The PDK used here is IHP SG13G2 with a modified .lib file: the timing, capacitance and power values were changed, while the .lef, .gds and wire RC files are unchanged. All results below are for the modified .lib, and differ from what the original PDK gives.

`src/rtl/scarv_soc_bram_arbiter_pkg.sv`:
```
// Shared definitions for the two-port BRAM arbiter: FSM encoding, port ids
// and the memory read latency the FSM is built around.
package scarv_soc_bram_arb_pkg;

  typedef enum logic [1:0] {
    ST_IDLE = 2'd0,
    ST_RESP = 2'd1,
    ST_HOLD = 2'd2
  } arb_state_e;

  localparam logic P0 = 1'b0;
  localparam logic P1 = 1'b1;

  localparam int BRAM_LATENCY = 1;

endpackage

```
`src/rtl/scarv_soc_rr_arb2.sv`:
```
// Two-way request picker: round-robin on ties, or port 1 always wins ties
// when FIXED_PRIO is set. The pointer only moves when advance is asserted.
module scarv_soc_rr_arb2 #(
  parameter bit FIXED_PRIO = 1'b0
) (
  input  logic       g_clk,
  input  logic       g_resetn,
  input  logic [1:0] req,
  input  logic       advance,
  output logic [1:0] gnt
);

  logic last_q;
  logic last_d;

  always_comb begin
    gnt = 2'b00;
    case (req)
      2'b01:   gnt = 2'b01;
      2'b10:   gnt = 2'b10;
      2'b11:   gnt = (FIXED_PRIO || !last_q) ? 2'b10 : 2'b01;
      default: gnt = 2'b00;
    endcase
  end

  always_comb begin
    last_d = last_q;
    if (advance && (gnt != 2'b00)) last_d = gnt[1];
  end

  // Pointer resets to port 1 so port 0 wins the first tie.
  always_ff @(posedge g_clk or negedge g_resetn) begin
    if (!g_resetn) last_q <= 1'b1;
    else           last_q <= last_d;
  end

endmodule

```
`src/rtl/scarv_soc_bram_arbiter.sv`:
```
// Shares one single-port, 1-cycle-latency BRAM between instruction fetch (p0)
// and data (p1) ports; one transaction in flight, stalled responses are held.
module scarv_soc_bram_arbiter
  import scarv_soc_bram_arb_pkg::*;
#(
  parameter int AW         = 14,
  parameter bit FIXED_PRIO = 1'b0
) (
  input  logic          g_clk,
  input  logic          g_resetn,
  input  logic          p0_req,
  output logic          p0_gnt,
  input  logic          p0_wen,
  input  logic [3:0]    p0_strb,
  input  logic [AW-1:0] p0_addr,
  input  logic [31:0]   p0_wdata,
  output logic          p0_rsp_valid,
  input  logic          p0_rsp_ready,
  output logic [31:0]   p0_rsp_rdata,
  input  logic          p1_req,
  output logic          p1_gnt,
  input  logic          p1_wen,
  input  logic [3:0]    p1_strb,
  input  logic [AW-1:0] p1_addr,
  input  logic [31:0]   p1_wdata,
  output logic          p1_rsp_valid,
  input  logic          p1_rsp_ready,
  output logic [31:0]   p1_rsp_rdata,
  output logic          bram_en,
  output logic [3:0]    bram_we,
  output logic [AW-1:0] bram_addr,
  output logic [31:0]   bram_wdata,
  input  logic [31:0]   bram_rdata
);

  arb_state_e    state_q, state_d;
  logic          owner_q, owner_d;
  logic [31:0]   hold_q, hold_d;
  logic [AW-1:0] addr_q;
  logic [31:0]   wdata_q;

  logic       own_ready;
  logic       allow;
  logic [1:0] pick;
  logic [1:0] gnt;
  logic       any_gnt;
  logic       sel;
  logic       rsp_valid;
  logic [31:0] rsp_rdata;

  assign own_ready = (owner_q == P1) ? p1_rsp_ready : p0_rsp_ready;

  // Gated by g_resetn so no grant (and no BRAM access) leaks out during reset.
  assign allow = g_resetn &&
                 ((state_q == ST_IDLE) || ((state_q == ST_RESP) && own_ready));

  scarv_soc_rr_arb2 #(
    .FIXED_PRIO (FIXED_PRIO)
  ) u_pick (
    .g_clk    (g_clk),
    .g_resetn (g_resetn),
    .req      ({p1_req, p0_req}),
    .advance  (allow),
    .gnt      (pick)
  );

  assign gnt     = pick & {2{allow}};
  assign any_gnt = |gnt;
  assign sel     = gnt[1];
  assign p0_gnt  = gnt[0];
  assign p1_gnt  = gnt[1];

  always_comb begin
    bram_en    = any_gnt;
    bram_we    = 4'b0000;
    bram_addr  = addr_q;
    bram_wdata = wdata_q;
    if (any_gnt) begin
      bram_addr  = sel ? p1_addr  : p0_addr;
      bram_wdata = sel ? p1_wdata : p0_wdata;
      if (sel ? p1_wen : p0_wen) bram_we = sel ? p1_strb : p0_strb;
    end
  end

  always_comb begin
    state_d = state_q;
    owner_d = owner_q;
    hold_d  = hold_q;
    case (state_q)
      ST_IDLE: begin
        if (any_gnt) begin
          state_d = ST_RESP;
          owner_d = sel;
        end
      end
      ST_RESP: begin
        if (own_ready) begin
          state_d = any_gnt ? ST_RESP : ST_IDLE;
          if (any_gnt) owner_d = sel;
        end else begin
          state_d = ST_HOLD;
          hold_d  = bram_rdata;
        end
      end
      ST_HOLD: begin
        if (own_ready) state_d = ST_IDLE;
      end
      default: state_d = ST_IDLE;
    endcase
  end

  always_ff @(posedge g_clk or negedge g_resetn) begin
    if (!g_resetn) begin
      state_q <= ST_IDLE;
      owner_q <= P0;
      hold_q  <= 32'h0;
      addr_q  <= '0;
      wdata_q <= 32'h0;
    end else begin
      state_q <= state_d;
      owner_q <= owner_d;
      hold_q  <= hold_d;
      addr_q  <= bram_addr;
      wdata_q <= bram_wdata;
    end
  end

  assign rsp_valid = (state_q != ST_IDLE);
  assign rsp_rdata = (state_q == ST_RESP) ? bram_rdata :
                     (state_q == ST_HOLD) ? hold_q : 32'h0;

  assign p0_rsp_valid = rsp_valid && (owner_q == P0);
  assign p1_rsp_valid = rsp_valid && (owner_q == P1);
  assign p0_rsp_rdata = p0_rsp_valid ? rsp_rdata : 32'h0;
  assign p1_rsp_rdata = p1_rsp_valid ? rsp_rdata : 32'h0;

endmodule

```
`config.mk`:
```
export PLATFORM = ihp-sg13g2
export DESIGN_NAME = scarv_soc_bram_arbiter
export DESIGN_NICKNAME = d
export VERILOG_FILES = /design/src/rtl/scarv_soc_bram_arbiter_pkg.sv /design/src/rtl/scarv_soc_rr_arb2.sv /design/src/rtl/scarv_soc_bram_arbiter.sv
export SDC_FILE = /design/constraint.sdc
export NUM_CORES = 1
export LEC_CHECK = 0
export BUFFER_PORTS_ARGS = -buffer_cell sg13g2_buf_2
export CORE_MARGIN = 20
export CORE_UTILIZATION = 45
export CTS_CLUSTER_SIZE = 7
export DETAILED_ROUTE_END_ITERATION = 7
export LIB_FILES = /design/modified/sg13g2_stdcell_typ_1p20V_25C.lib
export PLACE_DENSITY_LB_ADDON = 0.1
export SLEW_MARGIN = 30
export SYNTH_ARGS = -nofsm -noshare
export SYNTH_HDL_FRONTEND = slang
export SYNTH_HIERARCHICAL = 1
export SYNTH_SLANG_ARGS = --single-unit
export TNS_END_PERCENT = 10
```
`constraint.sdc`:
```
create_clock -name g_clk -period 4.6 [get_ports g_clk]
set_input_delay 0.23 -clock g_clk [delete_from_list [all_inputs] [get_ports g_clk]]
set_output_delay 0.23 -clock g_clk [all_outputs]
set_load 0.02 [all_outputs]
```
`ihp-sg13g2_excerpts/config.mk`:
```
# From ihp-sg13g2/config.mk (excerpt)
# The design's config.mk overrides what is set with ?=.
export DONT_USE_CELLS += \
sg13g2_lgcp_1 \
sg13g2_sighold \
sg13g2_slgcp_1 \
sg13g2_dfrbp_2
export CORE_MARGIN ?= 17.5
export PLACE_DENSITY ?= 0.65
export MIN_ROUTING_LAYER    ?= Metal2
export MAX_ROUTING_LAYER    ?= Metal5
```
`ihp-sg13g2_excerpts/tech.lef`:
```
# From ihp-sg13g2/lef/sg13g2_tech.lef (excerpt)
LAYER Metal1
  TYPE ROUTING ;
  DIRECTION HORIZONTAL ;
  PITCH 0.42 ;
  WIDTH 0.16 ;
END Metal1
LAYER Metal2
  TYPE ROUTING ;
  DIRECTION VERTICAL ;
  PITCH 0.48 ;
  WIDTH 0.20 ;
END Metal2
LAYER Metal3
  TYPE ROUTING ;
  DIRECTION HORIZONTAL ;
  PITCH 0.42 ;
  WIDTH 0.20 ;
END Metal3
LAYER Metal4
  TYPE ROUTING ;
  DIRECTION VERTICAL ;
  PITCH 0.48 ;
  WIDTH 0.20 ;
END Metal4
LAYER Metal5
  TYPE ROUTING ;
  DIRECTION HORIZONTAL ;
  PITCH 0.42 ;
  WIDTH 0.20 ;
END Metal5
# From ihp-sg13g2/lef/sg13g2_stdcell.lef (excerpt)
SITE CoreSite
  CLASS CORE ;
  SIZE 0.48 BY 3.78 ;
END CoreSite
```
`ihp-sg13g2_excerpts/setRC.tcl`:
```
# From ihp-sg13g2/setRC.tcl (excerpt)
# Resistance in kohm and capacitance in pF, per um of wire. Final timing uses extracted values instead.
set_layer_rc -layer Metal2 -resistance 2.53519E-03 -capacitance 1.69121E-04
set_layer_rc -layer Metal3 -resistance 1.54329E-03 -capacitance 1.82832E-04
set_layer_rc -layer Metal4 -resistance 6.31424E-04 -capacitance 1.66454E-04
set_layer_rc -layer Metal5 -resistance 6.84051E-04 -capacitance 8.57431E-05
set_wire_rc -signal -resistance 2.07259E-03 -capacitance 1.73072E-04
set_wire_rc -clock -resistance 2.48603E-03 -capacitance 1.44812E-04
```
`ihp-sg13g2_excerpts/modified/cells.lib`:
```
/* modified .lib (not the original values) */
/* An excerpt, not the whole library; the values are the modified ones that the flow read. It holds,
   for a selection of cell families, the type with the most total area after synthesis of the first
   run. It also covers part of the worst setup path after layout of the first run. Delay tables are
   given for some arcs of that path, cut to the rows and columns near its slews and loads. Of an
   arc's conditions, only those that set its delay on the path are kept. Further tables are
   examples, with their first few index points only. Other cells, attributes and tables are omitted.
   */
/* /design/modified/sg13g2_stdcell_typ_1p20V_25C.lib (modified) */
library (sg13g2_stdcell_typ_1p20V_25C) {
  delay_model : table_lookup;
  capacitive_load_unit (1,pf);
  leakage_power_unit : "1pW";
  time_unit : "1ns";
  voltage_unit : "1V";
  input_threshold_pct_fall : 50;
  input_threshold_pct_rise : 50;
  nom_voltage : 1.2;
  output_threshold_pct_fall : 50;
  output_threshold_pct_rise : 50;
  slew_lower_threshold_pct_fall : 20;
  slew_lower_threshold_pct_rise : 20;
  slew_upper_threshold_pct_fall : 80;
  slew_upper_threshold_pct_rise : 80;
  power_lut_template (POWER_7x7ds1) {
    variable_1 : input_transition_time;
    variable_2 : total_output_net_capacitance;
  }
  lu_table_template (TIMING_DELAY_7x7ds1) {
    variable_1 : input_net_transition;
    variable_2 : total_output_net_capacitance;
  }
  power_lut_template (passive_POWER_7x1ds1) {
    variable_1 : input_transition_time;
  }
  cell (sg13g2_a22oi_1) {
    area : 10.8486;
    cell_leakage_power : 159.695;
    pin (Y) {
      direction : "output";
      function : "!((A1*A2)+(B1*B2))";
      max_capacitance : 0.3;
      timing () {
        related_pin : "A1";
        timing_sense : negative_unate;
        timing_type : combinational;
        cell_rise (TIMING_DELAY_7x7ds1) {
          index_1 ("0.0186, 0.0966, 0.174");
          index_2 ("0.001, 0.0234");
          values ( \
            "0.0702979, 0.241215", \
            "0.106636, 0.284513", \
            "0.128246, 0.320553" \
          );
        }
      }
    }
    pin (A1) {
      direction : "input";
      capacitance : 0.00263807;
    }
    pin (A2) {
      direction : "input";
      capacitance : 0.00263134;
    }
    pin (B1) {
      direction : "input";
      capacitance : 0.00258219;
    }
    pin (B2) {
      direction : "input";
      capacitance : 0.00256308;
    }
  }
  cell (sg13g2_and2_1) {
    area : 9.072;
    cell_leakage_power : 151.371;
    pin (X) {
      direction : "output";
      function : "(A*B)";
      max_capacitance : 0.3;
      timing () {
        related_pin : "A";
        timing_sense : positive_unate;
        timing_type : combinational;
        cell_rise (TIMING_DELAY_7x7ds1) {
          index_1 ("0.0186, 0.0966");
          index_2 ("0.001, 0.0234");
          values ( \
            "0.0649715, 0.13238", \
            "0.0965175, 0.16488" \
          );
        }
      }
    }
    pin (A) {
      direction : "input";
      capacitance : 0.00239001;
    }
    pin (B) {
      direction : "input";
      capacitance : 0.00238395;
    }
  }
  cell (sg13g2_buf_1) {
    area : 7.2576;
    pin (X) {
      direction : "output";
      function : "A";
      max_capacitance : 0.3;
      timing () {
        related_pin : "A";
        timing_sense : positive_unate;
        timing_type : combinational;
        cell_rise (TIMING_DELAY_7x7ds1) {
          index_1 ("0.0186, 0.0966, 0.174, 0.3294");
          index_2 ("0.001, 0.0234, 0.039");
          values ( \
            "0.0651082, 0.151063, 0.208147", \
            "0.108696, 0.195489, 0.252666", \
            "0.135962, 0.22372, 0.280789", \
            "0.174109, 0.265542, 0.322504" \
          );
        }
      }
    }
    pin (A) {
      direction : "input";
      capacitance : 0.00251236;
    }
  }
  cell (sg13g2_buf_2) {
    area : 9.072;
    pin (X) {
      direction : "output";
      function : "A";
      max_capacitance : 0.6;
      timing () {
        related_pin : "A";
        timing_sense : positive_unate;
        timing_type : combinational;
        cell_rise (TIMING_DELAY_7x7ds1) {
          index_1 ("0.0966, 0.174, 0.3294");
          index_2 ("0.001, 0.0468");
          values ( \
            "0.122496, 0.215787", \
            "0.15423, 0.249462", \
            "0.200158, 0.300929" \
          );
        }
      }
    }
    pin (A) {
      direction : "input";
      capacitance : 0.00290738;
    }
  }
  cell (sg13g2_buf_8) {
    area : 23.5872;
    cell_leakage_power : 755.032;
    pin (X) {
      direction : "output";
      function : "A";
      max_capacitance : 2.4;
    }
    pin (A) {
      direction : "input";
      capacitance : 0.00950802;
    }
  }
  cell (sg13g2_dfrbpq_1) {
    area : 48.9888;
    cell_leakage_power : 561.568;
    pin (Q) {
      direction : "output";
      function : "IQ";
      max_capacitance : 0.3;
      timing () {
        related_pin : "CLK";
        timing_sense : non_unate;
        timing_type : rising_edge;
        cell_fall (TIMING_DELAY_7x7ds1) {
          index_1 ("0.0186, 0.0966, 0.174");
          index_2 ("0.001, 0.0234");
          values ( \
            "0.226799, 0.307403", \
            "0.282084, 0.362874", \
            "0.31925, 0.399997" \
          );
        }
      }
    }
    pin (CLK) {
      direction : "input";
      capacitance : 0.00221574;
      internal_power () {
        rise_power (passive_POWER_7x1ds1) {
          index_1 ("0.0186, 0.0966, 0.174");
          values ( \
            "0.0180063, 0.0173766, 0.0174196" \
          );
        }
      }
    }
    pin (D) {
      direction : "input";
      capacitance : 0.0011357;
    }
    pin (RESET_B) {
      direction : "input";
      capacitance : 0.00406933;
    }
    ff (IQ,IQN) {
      clear : "RESET_B'";
      clocked_on : "CLK";
      next_state : "D";
    }
  }
  cell (sg13g2_inv_1) {
    area : 5.4432;
    cell_leakage_power : 56.0728;
    pin (Y) {
      direction : "output";
      function : "!(A)";
      max_capacitance : 0.3;
      timing () {
        related_pin : "A";
        timing_sense : negative_unate;
        timing_type : combinational;
        cell_rise (TIMING_DELAY_7x7ds1) {
          index_1 ("0.0186, 0.0966, 0.174");
          index_2 ("0.001, 0.0234");
          values ( \
            "0.027968, 0.11546", \
            "0.0541734, 0.173235", \
            "0.0672646, 0.219001" \
          );
        }
      }
    }
    pin (A) {
      direction : "input";
      capacitance : 0.00324022;
    }
  }
  cell (sg13g2_mux2_1) {
    area : 18.144;
    cell_leakage_power : 224.168;
    pin (X) {
      direction : "output";
      function : "(!S*A0)+(S*A1)";
      max_capacitance : 0.3;
      internal_power () {
        related_pin : "S";
        rise_power (POWER_7x7ds1) {
          index_1 ("0.0186, 0.0966, 0.174");
          index_2 ("0.001, 0.0234");
          values ( \
            "0.0114367, 0.0119163", \
            "0.0113216, 0.0117769", \
            "0.0112823, 0.0116484" \
          );
        }
      }
    }
    pin (A0) {
      direction : "input";
      capacitance : 0.00247469;
    }
    pin (A1) {
      direction : "input";
      capacitance : 0.0025673;
    }
    pin (S) {
      direction : "input";
      capacitance : 0.00449478;
    }
  }
  cell (sg13g2_mux2_2) {
    area : 19.9584;
    pin (X) {
      direction : "output";
      function : "(!S*A0)+(S*A1)";
      max_capacitance : 0.6;
      timing () {
        related_pin : "S";
        timing_sense : negative_unate;
        timing_type : combinational;
        when : "(A0 * !A1)";
        cell_rise (TIMING_DELAY_7x7ds1) {
          index_1 ("0.0186, 0.0966, 0.174");
          index_2 ("0.001, 0.0468");
          values ( \
            "0.185013, 0.297665", \
            "0.233499, 0.346241", \
            "0.263849, 0.376452" \
          );
        }
      }
    }
    pin (A0) {
      direction : "input";
      capacitance : 0.00246715;
    }
    pin (A1) {
      direction : "input";
      capacitance : 0.00255899;
    }
    pin (S) {
      direction : "input";
      capacitance : 0.00448754;
    }
  }
  cell (sg13g2_nand4_1) {
    area : 10.8864;
    cell_leakage_power : 104.392;
    pin (Y) {
      direction : "output";
      function : "!(A*B*C*D)";
      max_capacitance : 0.3;
      timing () {
        related_pin : "D";
        timing_sense : negative_unate;
        timing_type : combinational;
        cell_fall (TIMING_DELAY_7x7ds1) {
          index_1 ("0.0186, 0.0966, 0.174");
          index_2 ("0.001, 0.0234");
          values ( \
            "0.121946, 0.383508", \
            "0.159927, 0.426278", \
            "0.185955, 0.460751" \
          );
        }
      }
      internal_power () {
        related_pin : "D";
        rise_power (POWER_7x7ds1) {
          index_1 ("0.0186, 0.0966");
          index_2 ("0.001, 0.0234");
          values ( \
            "0.00374472, 0.00368457", \
            "0.00342031, 0.00355109" \
          );
        }
      }
    }
    pin (A) {
      direction : "input";
      capacitance : 0.00267006;
    }
    pin (B) {
      direction : "input";
      capacitance : 0.00279962;
    }
    pin (C) {
      direction : "input";
      capacitance : 0.00281704;
    }
    pin (D) {
      direction : "input";
      capacitance : 0.00278939;
    }
  }
  cell (sg13g2_nor2b_1) {
    area : 9.072;
    cell_leakage_power : 134.166;
    pin (Y) {
      direction : "output";
      function : "!(A+!B_N)";
      max_capacitance : 0.3;
      timing () {
        related_pin : "A";
        timing_sense : negative_unate;
        timing_type : combinational;
        cell_rise (TIMING_DELAY_7x7ds1) {
          index_1 ("0.0186, 0.0966, 0.174");
          index_2 ("0.001, 0.0234");
          values ( \
            "0.038501, 0.183216", \
            "0.063497, 0.221662", \
            "0.0769718, 0.258114" \
          );
        }
      }
    }
    pin (A) {
      direction : "input";
      capacitance : 0.00280654;
    }
    pin (B_N) {
      direction : "input";
      capacitance : 0.00217529;
    }
  }
  cell (sg13g2_o21ai_1) {
    area : 9.072;
    cell_leakage_power : 78.5168;
    pin (Y) {
      direction : "output";
      function : "!((A1+A2)*B1)";
      max_capacitance : 0.3;
      timing () {
        related_pin : "A1";
        timing_sense : negative_unate;
        timing_type : combinational;
        cell_rise (TIMING_DELAY_7x7ds1) {
          index_1 ("0.0186, 0.0966");
          index_2 ("0.001, 0.0234");
          values ( \
            "0.114967, 0.384638", \
            "0.163999, 0.440375" \
          );
        }
      }
    }
    pin (A1) {
      direction : "input";
      capacitance : 0.00306811;
    }
    pin (A2) {
      direction : "input";
      capacitance : 0.00303995;
    }
    pin (B1) {
      direction : "input";
      capacitance : 0.00292076;
    }
  }
  cell (sg13g2_or2_1) {
    area : 9.072;
    cell_leakage_power : 79.2775;
    pin (X) {
      direction : "output";
      function : "(A+B)";
      max_capacitance : 0.3;
      timing () {
        related_pin : "B";
        timing_sense : positive_unate;
        timing_type : combinational;
        cell_rise (TIMING_DELAY_7x7ds1) {
          index_1 ("0.0966, 0.174, 0.3294");
          index_2 ("0.0234, 0.039");
          values ( \
            "0.206127, 0.264815", \
            "0.236193, 0.294662", \
            "0.280877, 0.339057" \
          );
        }
      }
    }
    pin (A) {
      direction : "input";
      capacitance : 0.00283906;
    }
    pin (B) {
      direction : "input";
      capacitance : 0.00264169;
    }
  }
}
```
# results with the modified .lib
---- Cells and area after synthesis of the first run, for the excerpt's cell types ----
instances and area
  library cell                  count  area (um^2)
  dfrbpq_1                      82     4017.1
  nand4_1                       92     1001.5
  mux2_1                        32     580.6
  buf_8                         17     401.0
  a22oi_1                       33     358.0
  nor2b_1                       37     335.7
  buf_1                         32     232.2
  and2_1                        6      54.4
  buf_2                         5      45.4
  inv_1                         5      27.2
  mux2_2                        1      20.0
  o21ai_1                       2      18.1
  or2_1                         2      18.1
  types not in the excerpt (8)  198    1598.5
  total                         544    8707.9

---- Cell delays on the worst setup path of the routed design of the first run ----
Loads are pin plus wire capacitance. Wire resistance can move a delay away from a plain table lookup.
launch
  path kind ............................... reg-to-output
  launch clock arrival .................... 0.4196 ns
arcs
  library cell  timing arc  transitions   wire delay to the input (ns)  input transition (ns)  load capacitance (pF)  arc delay (ns)
  dfrbpq_1      CLK -> Q    rise -> fall  0.0000                        0.0404                 0.0092                 0.2718
  mux2_2        S -> X      fall -> rise  0.0001                        0.0544                 0.0266                 0.2698
  or2_1         B -> X      rise -> rise  0.0008                        0.1046                 0.0358                 0.2555
  buf_1         A -> X      rise -> rise  0.0008                        0.2037                 0.0292                 0.2524
  buf_1         A -> X      rise -> rise  0.0007                        0.1644                 0.0219                 0.2142
  buf_1         A -> X      rise -> rise  0.0003                        0.1280                 0.0354                 0.2507
  buf_1         A -> X      rise -> rise  0.0002                        0.1963                 0.0261                 0.2395
  nand4_1       D -> Y      rise -> fall  0.0002                        0.1485                 0.0048                 0.2234
  nand4_1       A -> Y      fall -> rise  0.0000                        0.1650                 0.0073                 0.1351
  buf_2         A -> X      rise -> rise  0.0001                        0.1101                 0.0256                 0.1781
end of the path
  arrival time ............................ 2.7137 ns
  data required time ...................... 4.3700 ns
  path slack .............................. 1.6563 ns

# results with the modified .lib
==> summary.txt, run 1 <==
Critical path
  • Reg-to-Reg Start: owner_q
  • Setup crit start: owner_q
  • WP data arrival: 2.71 ns
  • Crit end category: output pin
  • Setup CP Type: reg -> out
  • Critical Path RT: 4.37 ns
  • Setup crit start kind: register
  • CP Max Fanout: 8

Hold path
  • Worst min path class: in -> reg
  • Hold Startpoint: p0_req

Cells and area
  • Share of layout cells above drive strength 1: 32.3%
  • Fillers: 993
  • Diode count: 0
  • Seq. cell area: 4020 um2
  • Commonest non-fill, non-tap cell in the layout: buf_2
  • Commonest non-fill, non-tap cells in the layout: 259 x buf_2, 96 x buf_1, 92 x nand4_1, 92 x nand2_1, 82 x dfrbpq_1
  • Design area: 11700 um2
  • Area of the multi-input gates: 3900 um2
  • Nets@finish: 986
  • Area Overhead vs Synth: 34.8%

Power
  • P_leak: 471 nW
  • Net Sw Frac: 23.0%
  • Internal power: 0.00361 W
  • P_sw: 0.00108 W
  • Clock Power Share: 17.7%
  • Logic pwr share: 29.9%
  • IR Drop Worst-Case VDD: 3640 uV
  • Pwr dens: 400 nW/um2
  • Sequential Power Share: 52.4%
  • Total power draw: 0.00470 W

Clock tree
  • CTS sink cnt: 82
  • CTS Root Cell: buf_8
  • Clock buffer count from CTS: 17
  • Clock Path Buffers: 2
  • H-tree Lvls: 4
  • Clock tree from TritonCTS: built
  • Post-CTS Setup Inserts: 0
  • Post_cts resized: 0
  • Worst-path clk slew: 0.04 ns
  • Hold-fix buffers, CTS: 0
  • Clock Latency Late Sink: 0.42 ns

Timing
  • Achievable Freq: 340 MHz
  • Actual slew at the worst max-slew pin: 0.664 ns
  • Headroom to the max-slew limit: 73.5%
  • Worst Skew: 0.00577 ns
  • Unrepaired setup endpoints after global routing: no
  • Final Hold Viols: 0
  • Final worst-path cycle share: 64.0%
  • Setup TNS: 0 ns
  • Max Slew Vio Count: 0
  • Final setup fails: 0
  • Post-route minimum period: 2.94 ns
  • Max-fanout violation count: 1

Floorplan
  • Tap cell count: 0
  • Num rows: 36
  • Core area: 18900 um2
  • Die height: 179 um
  • Width of the die: 179 um
  • # IOs: 259
  • Initial Util: 46.1%
  • Die area: 32100 um2

Route
  • Via Count: 5202
  • Pre-antenna DRT Iters: 5
  • Drt drc: 0
  • Remaining antenna violation count: 0
  • First DRT Iteration DRCs: 362
  • Metal3 wire length: 10700 um
  • Wire length per cell: 29.1 um
  • Final WL: 24900 um
  • DR WL Metal4: 734 um
  • WL Metal2: 13500 um
  • DR vias/cell: 6.06

Run
  • Max Cap Viol: 0

Synthesis
  • Synth cell types: 21
  • Cells after Synth: 544
  • Cell Area, Synth: 8710 um2
  • Avg Cell Area, Syn: 16.0 um2
  • Post-Syn Nets: 684
  • Synth Warn #: 4
  • Post-synthesis register bit count: 82
  • Part of the Yosys area used for sequential elements: 46.1%

Placement
  • Hpwl dp: 21000 um
  • Dpl cell area: 10900 um2
  • Port Buf Inserts: 258
  • Gp weighted congestion: 0.615

GRT
  • GR Util Metal2: 27.3%
  • Global-route wire length before repair: 36800 um
  • Largest net degree at the start of global routing: 17
  • Layer with the highest usage: Metal2
  • Metal3 Resource Use GR: 15.1%
  • Tot GR Track Use: 10.3%
  • GRT Residual Overflow: 0
  • Initial antenna violation count: 0
  • Vias in the first global route: 5262
  • Grt Metal4 use: 0.200%

Run status
  • Failing checks: fanout limit
  • Status: finished with violations
critical path, cell delays in order, from the launching register on:
cell      delay [ns]
dfrbpq_1        0.27
mux2_2          0.27
or2_1           0.26
buf_1           0.25
buf_1           0.21
buf_1           0.25
buf_1           0.24
nand4_1         0.22
nand4_1         0.14
buf_2           0.18
layer usage:
layer	part of all wire, %	vias up
Metal1	-	2628
Metal2	54	2437
Metal3	43	137
Metal4	2.9	0
Metal5	0	-
power by group through the flow:
stage / Combinational, W / Clock [W] / Sequential [W]
final: 0.00140 / 0.000833 / 0.00246
after global routing: 0.00152 / 0.000869 / 0.00248
after CTS: 0.00141 / 0.000840 / 0.00246
after detailed placement: 0.00140 / 0 / 0.00248
after global placement: 0.00139 / 0 / 0.00246
after floorplan: 0.000965 / 0 / 0.00245
final timing paths:
kind / to / slack [ns] / cells after the start
setup / recovery: bram_wdata[6] / 1.66 / 9
min in group asynchronous: wdata_q[13] / 0.41 / 2
setup reg to reg: u_pick/last_q / 2.26 / 7
hold reg to reg: u_pick/last_q / 0.45 / 2
max in group asynchronous: wdata_q[31] / 3.44 / 4
hold / removal: u_pick/last_q / 0.08 / 3
sequential cells by signal, summed over array words and instances, names as in the netlist:
register	count
u_pick/last_q	1
state_q	2
addr_q	14
wdata_q	32
owner_q	1
hold_q	32
logic make-up after synthesis:
| group | count (synthesis) | synth area share [%] |
|---|---|---|
| flops | 82 | 46.1 |
| mux | 33 | 6.90 |
| simple gates | 325 | 32.9 |
| compound gates | 41 | 4.94 |
| buf+inv | 63 | 9.13 |
through the flow:
stage / setup slack (ns) / util (%) / hold slack [ns] / instances
4_1_cts: 1.61 / 62.2 / 0.0646 / 858
3_5_place_dp: 2.09 / 57.7 / 0.434 / 827
5_1_grt: 1.38 / 62.2 / 0.0619 / 858
6_report: 1.66 / 62.2 / 0.0818 / 858
3_3_place_gp: 2.14 / 57.7 / 0.420 / 827
2_1_floorplan: 2.66 / - / 0.373 / 544
synthesized netlist by cell type:
master,number,area (um2)
nor2b_1,37,336
a21oi_1,6,54.4
o21ai_1,2,18.1
nand2b_1,2,18.1
inv_1,5,27.2
buf_1,32,232
dfrbpq_1,82,4020
mux2_1,32,581
buf_8,17,401
a22oi_1,33,358
buf_4,3,43.5
mux2_2,1,20.0
and2_1,6,54.4
nand2_1,92,668
or2_1,2,18.1
buf_16,1,45.4
nand3_1,47,426
nand4_1,92,1000
nor3_1,1,9.07
nor2_1,46,334
buf_2,5,45.4
final cells by class:
| class | instances | area share [%] |
|---|---|---|
| Clock buffer | 31 | 7.25 |
| Sequential cell | 82 | 34.2 |
| Multi-Input combinational cell | 399 | 33.2 |
| Timing Repair Buffer | 341 | 25.1 |
| Inverter | 5 | 0.232 |
Power figures use the tool's default switching activity.
==> run 2: changes to the inputs <==
--- a/config.mk
+++ b/config.mk
@@ -5,9 +5,10 @@
 export SDC_FILE = /design/constraint.sdc
 export NUM_CORES = 1
 export LEC_CHECK = 0
+export ABC_AREA = 1
 export BUFFER_PORTS_ARGS = -buffer_cell sg13g2_buf_2
 export CORE_MARGIN = 20
-export CORE_UTILIZATION = 45
+export CORE_UTILIZATION = 44
 export CTS_CLUSTER_SIZE = 7
 export DETAILED_ROUTE_END_ITERATION = 7
 export LIB_FILES = /design/modified/sg13g2_stdcell_typ_1p20V_25C.lib
==> constraint.sdc (replaced) <==
create_clock -name g_clk -period 2.6 [get_ports g_clk]
set_input_delay 0.13 -clock g_clk [delete_from_list [all_inputs] [get_ports g_clk]]
set_output_delay 0.13 -clock g_clk [all_outputs]
set_load 0.02 [all_outputs]
# results with the modified .lib
==> run 2 against run 1 <==
Compared with the run above: the flow still finishes with violations (fanout limit); power increased by 70%; synthesized area down 2.1%; largest cell class unchanged; combinational power increased by 61%.
==> summary.txt, run 2 <==
Clock tree
  • H-tree Lvls: 4
  • Post-CTS Setup Inserts: 0
  • CTS sink cnt: 82
  • Clock buffer count from CTS: 17
  • Clock tree from TritonCTS: built
  • Clock Latency Late Sink: 0.41 ns
  • CTS Root Cell: buf_8
  • Worst-path clk slew: 0.04 ns
  • Clock Path Buffers: 2

Timing
  • Max Slew Vio Count: 0
  • Actual slew at the worst max-slew pin: 0.297 ns
  • Final Hold Viols: 0
  • Max-fanout violation count: 1
  • Final setup fails: 0
  • Worst Skew: 0.00274 ns
  • Fin Hold WS: 0.0167 ns
  • Final worst-path cycle share: 91.1%
  • Unrepaired setup endpoints after global routing: yes
  • Setup TNS: 0 ns
  • Post-route minimum period: 2.37 ns
  • Achievable Freq: 422 MHz
  • Headroom to the max-slew limit: 88.2%

Synthesis
  • Top-area cell type share of the netlist area: 47.1%
  • Synth cell types: 24
  • Synth Warn #: 4
  • Synth area leader: dfrbpq_1
  • Post-Syn Nets: 720
  • Commonest cells in the netlist: 163 x nor2_1, 140 x nand2_1, 82 x dfrbpq_1
  • Post-synthesis register bit count: 82
  • Avg Cell Area, Syn: 14.7 um2
  • Part of the Yosys area used for sequential elements: 47.1%
  • Cells after Synth: 580
  • Count leader, synth: nor2_1
  • Main synth FF type: dfrbpq_1
  • Cell Area, Synth: 8530 um2
  • Ranking of synthesized cells by area: dfrbpq_1 47%, nor2_1 14%, nand2_1 12%, mux2_1 6.8%, nand2b_1 4.9%

Power
  • IR Drop Worst-Case VDD: 13100 uV
  • Total power draw: 0.00799 W
  • P_leak: 464 nW
  • Pwr dens: 666 nW/um2

Critical path
  • Most frequent CP cell: nor2_2
  • CP delay by family, top: buffers and inverters
  • Setup crit start kind: register
  • Slowest stage delay, CP: 0.33 ns
  • CP max stage cell: dfrbpq_1
  • Crit end category: output pin
  • CP Buf/Inv Count: 4
  • WP data arrival: 2.24 ns
  • Setup CP Type: reg -> out
  • CP Max Fanout: 8
  • Crit-path cells: inv_2 > nor2_2 > nor2_2 > nor2b_2 > nor3_2 > nor2_2 > buf_1 > buf_1 > nor2_1 > nand2_1 > nand2_1 > buf_2
  • Critical Path RT: 2.47 ns

Cells and area
  • Util after Layout: 63.6%
  • Diode count: 0
  • Seq. cell area: 4020 um2
  • Area Overhead vs Synth: 40.8%
  • Commonest non-fill, non-tap cell in the layout: buf_2
  • Area of the multi-input gates: 3860 um2
  • Nets@finish: 1047
  • Share of layout cells above drive strength 1: 33.3%
  • Biggest regs: hold_q (32), wdata_q (32), addr_q (14)
  • Post-route insts no fill: 919
  • Fillers: 1035
  • Commonest non-fill, non-tap cells in the layout: 275 x buf_2, 163 x nor2_1, 140 x nand2_1

Floorplan
  • Num rows: 36
  • Die area: 32100 um2
  • # IOs: 259
  • Core area: 18900 um2
  • Width of the die: 179 um
  • Die height: 179 um
  • Tap cell count: 0
  • Initial Util: 45.2%

Route
  • Wire length per cell: 24.1 um
  • Pre-antenna DRT Iters: 4
  • Remaining antenna violation count: 0
  • First DRT Iteration DRCs: 135
  • Drt drc: 0
  • Final WL: 22200 um
  • Via Count: 4575
  • DR vias/cell: 4.98

GRT
  • Tot GR Track Use: 9.14%
  • Largest net degree at the start of global routing: 17
  • Vias in the first global route: 4879
  • Global-route wire length before repair: 32700 um
  • Initial antenna violation count: 0
  • GRT Residual Overflow: 0

Run
  • Max Cap Viol: 0

Placement
  • Hpwl dp: 18700 um
  • Port Buf Inserts: 258
  • DP Cell Count: 870
  • Gp weighted congestion: 0.623

Hold path
  • Worst min path class: in -> reg

Run status
  • Status: finished with violations
  • Failing checks: fanout limit
[run 2: worst reg2reg max path, stage by stage (launching register included)]
cell	delay (ns)
dfrbpq_1	0.33
inv_2	0.07
nor2_2	0.07
nor2_2	0.05
nor2b_2	0.11
nand2_1	0.18
buf_1	0.25
buf_1	0.18
buf_1	0.23
mux2_1	0.27
[run 2: routing by layer]
layer	track usage [%]	wire, um
Metal2	22.2	11700
Metal3	15.2	10200
Metal4	0	227
Metal5	0	0
[run 2: logic make-up after synthesis]
group | after synthesis | synth area share [%]
compound gates | 39 | 4.82
buf+inv | 54 | 7.64
flops | 82 | 47.1
mux | 32 | 6.81
simple gates | 373 | 33.6
[run 2: report_power, final]
part / switching [W] / internal, W / total [W]
Sequential: 0.000131 / 0.00415 / 0.00428
Combinational: 0.00122 / 0.00103 / 0.00225
Clock: 0.000400 / 0.00106 / 0.00146
[run 2: final cells by class]
type | instances | share of cell area, %
sequential | 82 | 33.5
timing repair buffer | 348 | 26.6
clock buffer | 31 | 7.09
multi-input combinational | 444 | 32.1
inverter | 14 | 0.710
[run 2: stage by stage]
| stage | area [um2] | setup WS [ns] |
|---|---|---|
| floorplan | 8530 | 0.948 |
| finish | 12000 | 0.232 |
| global placement | 10800 | 0.587 |
| CTS | 12000 | 0.0676 |
| global route | 12000 | -0.00266 |
| detailed placement | 10800 | 0.527 |
[run 2: final timing paths]
| kind | startpoint | cells after the start | end | slack (ns) |
|---|---|---|---|---|
| worst max-delay path | owner_q | 12 | bram_addr[13] | 0.23 |
| worst min-delay path | bram_rdata[10] | 2 | hold_q[10] | 0.02 |
| worst max register to register | owner_q | 9 | hold_q[19] | 0.68 |
| worst min register to register | wdata_q[2] | 2 | wdata_q[2] | 0.46 |
| max in group asynchronous | g_resetn | 5 | hold_q[14] | 1.37 |
| min in group asynchronous | g_resetn | 1 | owner_q | 0.09 |
[run 2: repair_timing]
action | in CTS | in global routing
hold buffers | 17 | 1
endpoints found under the hold margin | 17 | 1
endpoints found under the setup margin | 0 | 38
resized for setup | 0 | 18
==> run 3: changes to the inputs <==
--- a/config.mk
+++ b/config.mk
@@ -11,8 +11,9 @@
 export CORE_UTILIZATION = 44
 export CTS_CLUSTER_SIZE = 7
 export DETAILED_ROUTE_END_ITERATION = 7
+export GPL_ROUTABILITY_DRIVEN = 0
 export LIB_FILES = /design/modified/sg13g2_stdcell_typ_1p20V_25C.lib
-export PLACE_DENSITY_LB_ADDON = 0.1
+export PLACE_DENSITY = 0.79
 export SLEW_MARGIN = 30
 export SYNTH_ARGS = -nofsm -noshare
 export SYNTH_HDL_FRONTEND = slang
# results with the modified .lib
==> run 3 against run 2 <==
Compared with the run above: the flow still finishes with violations (fanout limit); global-route usage rose by 0.10 points; final cell count rose by 0.76%; count of clock-buffer cells in the layout did not move; setup slack got worse by 0.050 ns; sequential share of layout area fell by 0.28 points; critical path type unchanged; largest cell class unchanged; largest power group unchanged; highest routed layer unchanged.
==> summary.txt, run 3 (synthesized netlist as in run 2, its figures left out) <==
Run status
  • Status: finished with violations
  • Failing checks: fanout limit

Power
  • Pwr dens: 663 nW/um2
  • Sequential Power Share: 53.4%
  • Clock Power Share: 18.2%
  • Net Sw Frac: 22.2%
  • Total power draw: 0.00802 W
  • IR Drop Worst-Case VDD: 8470 uV
  • P_sw: 0.00178 W
  • Internal power: 0.00624 W
  • P_leak: 467 nW
  • Logic pwr share: 28.4%

Cells and area
  • Util after Layout: 64.1%
  • Biggest regs: hold_q (32), wdata_q (32), addr_q (14)
  • Area Overhead vs Synth: 42.0%
  • Commonest non-fill, non-tap cell in the layout: buf_2
  • Diode count: 0
  • Commonest non-fill, non-tap cells in the layout: 267 x buf_2, 163 x nor2_1, 140 x nand2_1
  • Nets@finish: 1054
  • Design area: 12100 um2
  • Share of layout cells above drive strength 1: 32.1%

Timing
  • Final Hold Viols: 0
  • Max Slew Vio Count: 0
  • Post-route minimum period: 2.42 ns
  • Actual slew at the worst max-slew pin: 0.259 ns
  • Unrepaired setup endpoints after global routing: yes
  • Max-fanout violation count: 1
  • Final worst-path cycle share: 93.0%
  • Final setup fails: 0
  • Headroom to the max-slew limit: 89.7%
  • Achievable Freq: 414 MHz
  • Worst Skew: 0.00599 ns
  • Fin Hold WS: 0.0123 ns

Route
  • Remaining antenna violation count: 0
  • WL Metal2: 11200 um
  • Via Count: 4838
  • Metal3 wire length: 10900 um
  • First DRT Iteration DRCs: 199
  • DR WL Metal4: 452 um
  • Wire length per cell: 24.4 um
  • Drt drc: 0
  • Final WL: 22600 um
  • DR vias/cell: 5.22
  • Pre-antenna DRT Iters: 4

Critical path
  • R2r setup slk: 0.69 ns
  • CP delay by family, top: buffers and inverters
  • CP Max Fanout: 8
  • Most frequent CP cell: buf_2
  • Setup crit start: u_pick/last_q
  • RR Endpoint: wdata_q[30]
  • Slowest stage delay, CP: 0.33 ns
  • Critical Path Stages: 11
  • Worst setup path end: bram_wdata[30]
  • Setup CP Type: reg -> out
  • Crit-path cells: inv_4 > a21oi_1 > inv_1 > nor3_2 > buf_2 > buf_2 > buf_1 > nand2b_1 > nand2_2 > nand2_1 > buf_2
  • Critical Path RT: 2.47 ns
  • Reg-to-Reg Start: u_pick/last_q
  • Worst reg2reg path depth: 10
  • CP Buf/Inv Count: 6
  • CP max stage cell: dfrbpq_1
  • Crit end category: output pin
  • Setup crit start kind: register
  • WP data arrival: 2.29 ns

Clock tree
  • CTS Root Cell: buf_8
  • Clock buffer count from CTS: 17
  • Worst-path clk slew: 0.04 ns
  • Clock Latency Late Sink: 0.42 ns
  • Clock tree from TritonCTS: built
  • Clock Path Buffers: 2
  • CTS sink cnt: 82
  • H-tree Lvls: 4

GRT
  • Vias in the first global route: 4930
  • Initial antenna violation count: 0
  • Tot GR Track Use: 9.24%
  • Global-route wire length before repair: 33000 um
  • GRT Residual Overflow: 0
  • Largest net degree at the start of global routing: 17

Placement
  • Port Buf Inserts: 258
  • Dpl cell area: 10800 um2
  • Hpwl dp: 18200 um

Run
  • Max Cap Viol: 0

Floorplan
  • Core area: 18900 um2
  • Tap cell count: 0
  • Initial Util: 45.2%
  • Num rows: 36
  • # IOs: 259
  • Die area: 32100 um2
  • Width of the die: 179 um
  • Die height: 179 um

Hold path
  • Worst min path class: in -> reg
## run 3: power groups by stage
stage	Clock, W	Sequential (W)	Combinational (W)
after global placement	0	0.00431	0.00222
after detailed placement	0	0.00432	0.00223
after global routing	0.00154	0.00432	0.00249
after CTS	0.00148	0.00429	0.00227
final	0.00146	0.00429	0.00228
after floorplan	0	0.00428	0.00154
## run 3: cell type report
cell class                 count  area (um2)
sequential                    82        4020
fill                         964        6770
timing repair buffer         355        3300
clock buffer                  31         851
inverter                      14        85.3
multi-input combinational    444        3860
## run 3: routing by layer
layer	global-route usage, %	vias up	part of all wire (%)
Metal3	16.2	77	48
Metal2	21.3	2190	50
Metal4	0.0570	0	2.0
Metal5	0	-	0
Metal1	-	2571	-
## run 3: worst min path at each step
stage,from,endpoint,slack (ns),cells after the start
after floorplan,g_resetn,addr_q[0],0.27,0
after global routing,bram_rdata[22],hold_q[22],0.003,2
after detailed placement,bram_rdata[21],hold_q[21],0.42,2
after global placement,bram_rdata[1],hold_q[1],0.42,2
after CTS,bram_rdata[11],hold_q[11],0.0002,2
final,bram_rdata[29],hold_q[29],0.01,2
## run 3: per-stage QoR
step	setup TNS [ns]	cells	worst slack, ns
6_report	0	926	0.182
2_1_floorplan	0	580	0.948
4_1_cts	0	920	0.0705
5_1_grt	-0.0491	926	-0.0166
3_3_place_gp	0	867	0.622
3_5_place_dp	0	867	0.542
## run 3: timing repair
action / CTS / global route
endpoints found under the setup margin: 0 / 33
hold endpoints to repair: 22 / 4
gates resized for setup: 0 / 8
hold buffers: 22 / 4
setup buffers: 0 / 2
